==> src/rtl/ram5.sv <==
// ----------------------------------------------------------------------------
// ram5 -- 32-word x 8-bit simple dual-address RAM, flip-flop based.
//
// One write port and one read port.
// Both are addressed independently and serviced on every rising clock edge.
// There is no write enable: each active edge stores in_data at in_address.
// The read is registered (1-cycle latency).
// When the read and write addresses match, the read returns the data being
// written on that same edge (write-first bypass).
// A synchronous active-low reset clears the whole array and the read register.
//
// Ports:
//   clk          in   1  rising-edge clock
//   rst_n        in   1  synchronous reset, active-low; has priority over write/read
//   in_address   in   5  write address
//   out_address  in   5  read address
//   in_data      in   8  write data
//   out_data     out  8  registered read data
// ----------------------------------------------------------------------------
module ram5 (
    input  logic       clk,
    input  logic       rst_n,
    input  logic [4:0] in_address,
    input  logic [4:0] out_address,
    input  logic [7:0] in_data,
    output logic [7:0] out_data
);

    localparam int DEPTH = 32;

    logic [7:0] mem_q [DEPTH];
    logic [7:0] rd_q;
    logic [7:0] rd_d;

    // Write-first: a same-address read sees the incoming write data, not the
    // stale array contents.
    always_comb begin
        rd_d = mem_q[out_address];
        if (out_address == in_address) begin
            rd_d = in_data;
        end
    end

    always_ff @(posedge clk) begin
        if (!rst_n) begin
            for (int i = 0; i < DEPTH; i++) begin
                mem_q[i] <= 8'd0;
            end
            rd_q <= 8'd0;
        end else begin
            mem_q[in_address] <= in_data;
            rd_q              <= rd_d;
        end
    end

    assign out_data = rd_q;

endmodule

==> config.mk <==
export PLATFORM = ihp-sg13g2
export DESIGN_NAME = ram5
export DESIGN_NICKNAME = d
export VERILOG_FILES = /design/src/rtl/ram5.sv
export SDC_FILE = /design/constraint.sdc
export NUM_CORES = 1
export LEC_CHECK = 0
export BUFFER_PORTS_ARGS = -buffer_cell sg13g2_buf_4
export CAP_MARGIN = 20
export CORE_MARGIN = 20
export CORE_UTILIZATION = 40
export CTS_CLUSTER_DIAMETER = 100
export DETAILED_ROUTE_END_ITERATION = 6
export GPL_TIMING_DRIVEN = 1
export PLACE_DENSITY = 0.66
export SLEW_MARGIN = 5
export SYNTH_ARGS = -nofsm -noshare
export SYNTH_HDL_FRONTEND = slang
export SYNTH_SLANG_ARGS = --single-unit
==> constraint.sdc <==
create_clock -name clk -period 2.45 [get_ports clk]
set_input_delay 0.1225 -clock clk [delete_from_list [all_inputs] [get_ports clk]]
set_output_delay 0.1225 -clock clk [all_outputs]
set_load 0.005 [all_outputs]
### Word level (Yosys, flattened, before mapping)

Memories as Yosys holds them, arrays and structs flattened. A register that Yosys moved wholly into a read port is not among the register bits.
Index checks and enable logic that the tools add are counted.

* reductions and logical operators: 2
* multiplexer cells: 5

Operators with widths (number)
* two-way mux 8 bit: 1
* OR reduction 8 bit: 1
* two-way mux 5 bit: 1
* two-way mux 1 bit: 3
* zero test 1 bit: 1

* word-level logic and storage cells: 8
* output and inout bits: 8
* memories kept: 1
* flip-flop bits (word level): 0
* RAM bits: 256
* input port bits: 20

Memory list
* mem_q: words 32, bits a word 8, read ports 1, clocked after Yosys merged registers in 1, wr ports 32, line 31 `logic [7:0] mem_q [DEPTH];`

### Longest topological paths before layout

Gate-level depths: netlist of the first run.

* word-level depth: 3
* depth in mapped cells: 8
* mapped depth without buffers: 5

### Worst setup path before layout of the first run

OpenSTA, ideal clock, no wires.

* kind: input-to-reg
* start: input out_address[0]
* end: register rd_q[1] (netlist: out_data[1]), read port of mem_q
* data arrival time: 981 ps
* stages: 5
* buffers on the path: 2
* setup time: 124 ps
* path slack: 1345 ps
* data required time: 2326 ps
* cell sequence: buf_2 -> buf_2 -> mux4_1 -> mux4_1 -> a21oi_1

RTL lines
* start, declared: line 24 `input logic [4:0] out_address,`
* end, declared: line 32 `logic [7:0] rd_q;`

==> impl_metrics.sql, run 1 <==
INSERT INTO impl_metrics (metric_group, metric, value, unit) VALUES
('synth', 'netlist_top_cells_area', 'dfrbpq_1 52%, nand2_1 14%, o21ai_1 14%', ''),
('placement', 'gpl.final_weighted_congestion', '0.4672', ''),
('synth', 'synth_area_per_cell', '16.30', 'um2'),
('sta', 'grt_setup_unrepaired', 'false', ''),
('global_route', 'gr-total-overflow', '0', ''),
('routing', 'routed_wire_length_per_instance', '25.78', 'um'),
('cells_and_area', 'share_of_final_layout_standard_cells_stronger_than_drive_strength_1', '6.269', '%'),
('die', 'dieArea', '83870', 'um2'),
('critical_path', 'critPathCaptureType', 'flop', ''),
('job', 'max_cap_violations', '0', ''),
('routing', 'drt_iter0_drc', '622', ''),
('cells_and_area', 'multiInputGateArea', '10600', 'um2'),
('sta', 'timing_max_transition_violations_final', '0', ''),
('placement', 'half_perimeter_wire_length_after_detailed_placement', '38500', 'um'),
('synth', 'ys_warn_count', '1', ''),
('routing', 'drt_wl_total', '49750', 'um'),
('critical_path', 'timing.critical_path.arrival', '1.49', 'ns'),
('sta', 'finalCriticalPeriod', '1.315', 'ns'),
('die', 'fp.dieW', '289.6', 'um'),
('status', 'result_of_the_run', 'completed', ''),
('critical_path', 'critical_path.endpoint', 'mem_q[9][5]', ''),
('power_and_ir_drop', 'worst_ir_drop_vdd', '5.983', 'mV'),
('clock_network', 'clock_sinks', '264', ''),
('die', 'design.core.area', '61210', 'um2'),
('cells_and_area', 'number_of_antenna_repair_diodes', '0', ''),
('synth', 'ys_seq_area_share', '51.89', '%'),
('critical_path', 'crit_path_max_fanout', '8', ''),
('routing', 'drc', '0', ''),
('clock_network', 'number_of_buffers_inserted_during_clock_tree_synthesis', '42', ''),
('sta', 'tns', '0', 'ns'),
('global_route', 'grt_use_total', '7.699', '%'),
('sta', 'max_slew_headroom_at_the_worst_pin', '85.41', '%'),
('routing', 'final_antenna_net_count', '0', ''),
('routing', 'drt_first_pass_iters', '4', ''),
('placement', 'numPortBuffers', '27', ''),
('die', 'initial_utilization', '40.72', '%'),
('sta', 'fanout_violations', '0', ''),
('routing', 'vias_per_cell', '5.787', ''),
('power_and_ir_drop', 'leakagePower', '2127', 'nW'),
('routing', 'via_count', '11170', ''),
('sta', 'max_clock_freq', '760.4', 'MHz'),
('clock_network', 'clock_tree.htree_level_count', '3', ''),
('synth', 'synth_cells', '1529', ''),
('synth', 'post-synth-top-area-cell', 'dfrbpq_1', ''),
('clock_network', 'clkTransAtPathRegs', '0.03', 'ns'),
('synth', 'synth_area', '24920', 'um2'),
('cells_and_area', 'flow.area_growth_from_synthesis', '18.35', '%'),
('cells_and_area', 'fillerInstances', '3546', ''),
('critical_path', 'worst_setup_path_startpoint', 'rst_n', ''),
('critical_path', 'required', '2.62', 'ns'),
('hold_path', 'min_from', 'in_data[6]', ''),
('critical_path', 'rrSetupSlack', '1.42', 'ns'),
('sta', 'timing.final.crit_share', '53.68', '%'),
('die', 'io-pin-count', '28', ''),
('critical_path', 'path_class', 'input port to flop', ''),
('power_and_ir_drop', 'power_density', '355.0', 'nW/um2'),
('global_route', 'largest_net_degree_at_the_start_of_global_routing', '9', ''),
('synth', 'yosysTopAreaCellShare', '51.89', '%'),
('sta', 'tightest_slew', '0.3660', 'ns'),
('synth', 'yosys_register_bits', '264', ''),
('global_route', 'wire_length_of_the_first_global_routing_pass', '77000', 'um'),
('clock_network', 'post_cts.resized_instances', '0', ''),
('clock_network', 'worstSkewPairLatency', '0.31', 'ns'),
('cells_and_area', 'regArea', '12930', 'um2'),
('global_route', 'antenna_found_initial', '0', ''),
('critical_path', 'critPathLaunchType', 'input port', ''),
('critical_path', 'rr_endpoint', 'out_data[4]', ''),
('clock_network', 'post_cts.repair.setup_buffers', '0', ''),
('placement', 'detailed_place.area', '27350', 'um2'),
('clock_network', 'cts_tree', 'done', ''),
('synth', 'synth_ff_type', 'dfrbpq_1', '');
worst max-delay path, cell delays in order:
cell	delay [ns]
buf_4	0.07
buf_1	0.18
buf_1	0.21
buf_1	0.16
buf_1	0.17
buf_1	0.19
buf_1	0.20
nand2_1	0.08
o21ai_1	0.09
worst min-delay path by stage:
stage / to / slack [ns] / cells after the start
final: mem_q[27][6] / 0.04 / 3
after global routing: mem_q[27][6] / 0.01 / 3
after CTS: mem_q[27][6] / 0.009 / 3
after detailed placement: mem_q[5][1] / 0.29 / 2
after global placement: mem_q[7][3] / 0.28 / 2
after floorplan: mem_q[7][1] / 0.27 / 2
cells by family after synthesis:
| family | after synthesis | share of synthesized area [%] |
|---|---|---|
| AND/OR/NAND/NOR | 671 | 21.51 |
| AO/OA/AOI/OAI | 387 | 14.10 |
| flip-flops | 264 | 51.89 |
| buffers and inverters | 155 | 5.540 |
| multiplexers | 46 | 6.632 |
| XOR/XNOR | 5 | 0.2912 |
| other | 1 | 0.02912 |
Yosys cell counts (2+ instances only):
| cell type | instances |
|---|---|
| nand4_1 | 3 |
| nand2_2 | 7 |
| buf_2 | 64 |
| buf_1 | 68 |
| inv_1 | 11 |
| dfrbpq_1 | 264 |
| nor2_2 | 27 |
| nand2b_1 | 115 |
| a21oi_1 | 8 |
| nand3b_1 | 3 |
| buf_8 | 8 |
| xnor2_1 | 5 |
| or2_1 | 3 |
| nor2_1 | 2 |
| nand3_1 | 19 |
| mux4_1 | 41 |
| nor4_2 | 3 |
| nand2b_2 | 3 |
| mux2_1 | 5 |
| nor2b_1 | 2 |
| buf_4 | 4 |
| o21ai_1 | 378 |
| nand2_1 | 480 |
what timing repair did:
| item | CTS | global route |
|---|---|---|
| endpoints found under the setup margin | 0 | 0 |
| hold buffers | 7 | 0 |
| endpoints found under the hold margin | 23 | 0 |
state kept, by name, summed over array words and instances, names as in the netlist:
register  flops
mem_q       256
out_data      8
cells in the final DEF (no fill, tap or decap), types with 4 or more instances in the layout:
cell type,instances
buf_4,27
nor2_2,27
o21ai_1,378
nand2_2,7
a21oi_1,8
nand2_1,480
buf_2,4
xnor2_1,5
inv_1,11
mux2_1,5
buf_1,195
nand2b_1,115
buf_16,40
tiehi,264
dlygate4sd3_1,7
mux4_1,41
dfrbpq_1,264
nand3_1,19
buf_8,9
layer usage:
metal	up-vias	track usage [%]	wire (um)
Metal5	-	0	0
Metal4	0	0.4174	2124
Metal3	259	11.94	21360
Metal2	5045	19.24	26270
Metal1	5864	-	-
through the flow:
stage	power (mW)	hold WS [ns]	cells	utilization, %	setup slack, ns
finish	10.47	0.04136	1930	48.19	1.135
global route	10.70	0.01362	1930	48.19	1.065
CTS	10.49	0.009305	1930	48.19	1.188
detailed placement	6.545	0.2898	1874	44.69	0.8531
global placement	6.539	0.2793	1874	44.69	0.8712
floorplan	6.371	0.2701	1792	-	1.345
where the power goes:
group	internal [mW]	switching, mW	total, mW
Clock	2.63	1.32	3.96
Sequential	5.92	0.0246	5.95
Combinational	0.213	0.353	0.566
final cells by class:
type | count | share of cell area [%]
Timing Repair Buffer | 233 | 6.638
Tie cell | 264 | 6.496
Multi-Input combinational cell | 1109 | 35.94
Inverter | 11 | 0.2030
Clock buffer | 49 | 6.871
Sequential cell | 264 | 43.85
No activity file was read; power rests on OpenSTA's default activity.
==> run 2, diff against run 1 <==
- ABC_AREA: unset -> 1
- PLACE_DENSITY: 0.66 -> 0.68
- clock period: 2.45 -> 1.2 ns (I/O delays scaled with it)
==> impl_metrics.sql, run 2 <==
INSERT INTO impl_metrics (metric_group, metric, value, unit) VALUES
('synth', 'synth_cells', '1585', ''),
('global_route', 'grtUsagemetal4', '0.2406', '%'),
('sta', 'tightest_slew', '0.2994', 'ns'),
('routing', 'drt_wl_total', '54470', 'um'),
('power_and_ir_drop', 'power_density', '734.5', 'nW/um2'),
('sta', 'final.setup_skew', '0.008062', 'ns'),
('cells_and_area', 'flow.area_growth_from_synthesis', '19.25', '%'),
('placement', 'numPortBuffers', '27', ''),
('synth', 'synth_most_common_cell', 'nand2_1', ''),
('critical_path', 'required', '1.38', 'ns'),
('cells_and_area', 'final-instance-count-excl-fill', '1986', ''),
('global_route', 'gr-max-usage-layer', 'Metal2', ''),
('power_and_ir_drop', 'p_switching', '3.601', 'mW'),
('cells_and_area', 'top_library_cells_by_usage_in_the_layout_fill_and_taps_aside', '487 x nand2_1, 271 x o21ai_1, 264 x dfrbpq_1, 264 x tiehi, 177 x nand3_1', ''),
('routing', 'final_antenna_net_count', '0', ''),
('critical_path', 'timing.critical_path.arrival', '1.26', 'ns'),
('synth', 'netlist-cell-type-count', '23', ''),
('clock_network', 'post_cts.resized_instances', '0', ''),
('routing', 'drt_first_pass_iters', '4', ''),
('power_and_ir_drop', 'power.share.switching', '16.78', '%'),
('clock_network', 'ctsLongestPathBuffers', '3', ''),
('die', 'fp.dieH', '287.5', 'um'),
('sta', 'max_clock_freq', '920.2', 'MHz'),
('sta', 'hold_fails_final_rpt', '0', ''),
('synth', 'synth_commonest_cells', '487 x nand2_1, 271 x o21ai_1, 264 x dfrbpq_1', ''),
('routing', 'vias_per_cell', '5.798', ''),
('sta', 'fanout_violations', '0', ''),
('hold_path', 'hold-path-endpoint', 'out_data[1]', ''),
('die', 'n_tap_cell', '0', ''),
('power_and_ir_drop', 'clock_power_share', '37.6', '%'),
('cells_and_area', 'number_of_antenna_repair_diodes', '0', ''),
('sta', 'max_slew_headroom_at_the_worst_pin', '88.06', '%'),
('clock_network', 'clock_tree.htree_level_count', '3', ''),
('die', 'io-pin-count', '28', ''),
('global_route', 'grt_use_total', '8.710', '%'),
('power_and_ir_drop', 'comb_power_share', '5.8', '%'),
('clock_network', 'clock_sinks', '264', ''),
('die', 'fp.dieW', '287.5', 'um'),
('global_route', 'grt_util_metal2', '21.64', '%'),
('die', 'design.core.area', '59800', 'um2'),
('cells_and_area', 'share_of_final_layout_standard_cells_stronger_than_drive_strength_1', '10.88', '%'),
('routing', 'via_count', '11510', ''),
('synth', 'yosys_register_bits', '264', ''),
('global_route', 'gr-total-overflow', '0', ''),
('critical_path', 'rrSetupSlack', '0.22', 'ns'),
('status', 'result_of_the_run', 'completed', ''),
('sta', 'timing_max_transition_violations_final', '0', ''),
('placement', 'dp.cells', '1929', ''),
('global_route', 'grt_util_metal3', '13.77', '%'),
('sta', 'final.hold.worst_slack', '0.1181', 'ns'),
('synth', 'synth_area', '24500', 'um2'),
('power_and_ir_drop', 'leakagePower', '2054', 'nW'),
('synth', 'synth_area_per_cell', '15.46', 'um2'),
('critical_path', 'rr_startpoint', 'mem_q[23][7]', ''),
('synth', 'yosysTopAreaCellShare', '52.78', '%'),
('sta', 'report.final.setup_viol', '0', ''),
('critical_path', 'critPathLaunchType', 'input port', ''),
('synth', 'synth_ff_type', 'dfrbpq_1', ''),
('hold_path', 'hold_wc_path_type', 'input port to flop', ''),
('cells_and_area', 'largest-register', 'mem_q', ''),
('routing', 'drc', '0', ''),
('clock_network', 'clkTransAtPathRegs', '0.03', 'ns'),
('critical_path', 'rr_endpoint', 'out_data[7]', ''),
('clock_network', 'number_of_buffers_inserted_during_clock_tree_synthesis', '42', ''),
('synth', 'ys_seq_area_share', '52.78', '%'),
('clock_network', 'cts-root-buf', 'buf_8', ''),
('cells_and_area', 'largest_register_ffs', '256', ''),
('global_route', 'wire_length_of_the_first_global_routing_pass', '83520', 'um'),
('power_and_ir_drop', 'worst_ir_drop_vdd', '23.58', 'mV'),
('die', 'dieArea', '82650', 'um2'),
('critical_path', 'logic_depth_of_the_worst_register_to_register_path', '8', ''),
('clock_network', 'post_cts.repair.setup_buffers', '0', ''),
('synth', 'netlist_top_cells_area', 'dfrbpq_1 53%, nand2_1 14%, o21ai_1 10%', ''),
('sta', 'finalCriticalPeriod', '1.087', 'ns'),
('global_route', 'antenna_found_initial', '0', ''),
('job', 'max_cap_violations', '0', ''),
('routing', 'routed_wire_length_per_instance', '27.42', 'um'),
('placement', 'half_perimeter_wire_length_after_detailed_placement', '41400', 'um'),
('critical_path', 'path_class', 'input port to flop', ''),
('global_route', 'grt_pass1_vias', '11590', ''),
('power_and_ir_drop', 'p_int', '17.86', 'mW'),
('synth', 'ys_warn_count', '1', ''),
('global_route', 'largest_net_degree_at_the_start_of_global_routing', '9', ''),
('hold_path', 'min_path_cells', '4', ''),
('clock_network', 'cts_tree', 'done', ''),
('critical_path', 'critPathCaptureType', 'flop', ''),
('die', 'core.rowCount', '64', ''),
('die', 'initial_utilization', '40.97', '%'),
('sta', 'timing.final.crit_share', '90.56', '%'),
('power_and_ir_drop', 'seq_power_share', '56.5', '%'),
('sta', 'tns', '0', 'ns'),
('critical_path', 'crit_path_max_fanout', '8', ''),
('cells_and_area', 'design.final.nets', '2001', ''),
('hold_path', 'min_from', 'rst_n', ''),
('routing', 'drt_iter0_drc', '640', ''),
('cells_and_area', 'layout_commonest_cell', 'nand2_1', ''),
('sta', 'grt_setup_unrepaired', 'false', ''),
('clock_network', 'worstSkewPairLatency', '0.31', 'ns'),
('synth', 'post-synth-top-area-cell', 'dfrbpq_1', ''),
('placement', 'gpl.final_weighted_congestion', '0.5362', '');
## run 2: cell types whose count changed after synthesis, sizes merged, moves of 8 or more
cell and change:
nand2b -52, nor2 -8, nand3 +158, inv +59, mux4 -41, o21ai -107, buf -41, nand2 +33
a21oi +52, nor3 +12
## run 2: cell families after synthesis
kind of cell	Yosys count	synth area share [%]
flip-flops	264	52.78
buffers and inverters	173	7.205
AO/OA/AOI/OAI	331	12.99
AND/OR/NAND/NOR	812	26.76
other	1	0.02962
XOR/XNOR	4	0.2370
## run 2: power by group through the flow
stage                     clock network (mW)  registers, mW  logic (mW)
final                                   8.08           12.1        1.25
after global routing                    8.43           12.1        1.38
after CTS                               8.13           12.1        1.23
after detailed placement                   0           12.2        1.20
after global placement                     0           12.2        1.19
after floorplan                            0           12.2       0.796
## run 2: how the worst max path moves through the flow
stage | start | end | cells after the start | slack, ns
3_5_place_dp | out_address[2] | out_data[1] | 12 | -0.15
4_1_cts | out_address[2] | out_data[7] | 12 | 0.16
5_1_grt | out_address[2] | out_data[3] | 12 | 0.04
6_report | out_address[2] | out_data[7] | 12 | 0.11
3_3_place_gp | out_address[2] | out_data[6] | 11 | -0.008
2_1_floorplan | out_address[2] | out_data[0] | 8 | 0.34
## run 2: through the flow
step	util (%)	setup WS (ns)	power [mW]	cell area [um2]
after floorplan	-	0.3416	13.00	26410
after global placement	45.24	-0.008472	13.43	27050
after detailed placement	45.25	-0.1549	13.44	27060
after CTS	48.86	0.1562	21.49	29220
after global routing	48.86	0.03940	21.95	29220
final	48.86	0.1133	21.46	29220
## run 2: layout make-up
cell class                      count  area [um2]
Clock buffer                       49        2027
Fill cell                        3535       30580
Inverter                           70       399.2
Multi-Input combinational cell   1147        9796
Sequential cell                   264       12930
Tie cell                          264        1916
Timing Repair Buffer              192        2148
## run 2: worst max-delay path, cell delays in order
cell and delay (ns):
buf_4 0.10, buf_8 0.09, buf_1 0.20, buf_2 0.19
nand2_1 0.06, nand3_1 0.06, nand3_1 0.11, nand2_1 0.07
nand2_1 0.07, nand3_1 0.07, nand2_1 0.09, a21oi_1 0.09
## run 2: repair_timing
action | 4_1_cts | 5_1_grt
endpoints found under the setup margin | 0 | 0
hold endpoints to repair | 8 | 0
hold buffers | 8 | 0
## run 2: routing by layer
metal	up-vias	part of all wire (%)	wire length [um]
Metal5	-	0.090	49
Metal3	298	44	23910
Metal4	4	4.0	2188
Metal2	5269	52	28320
Metal1	5943	-	-
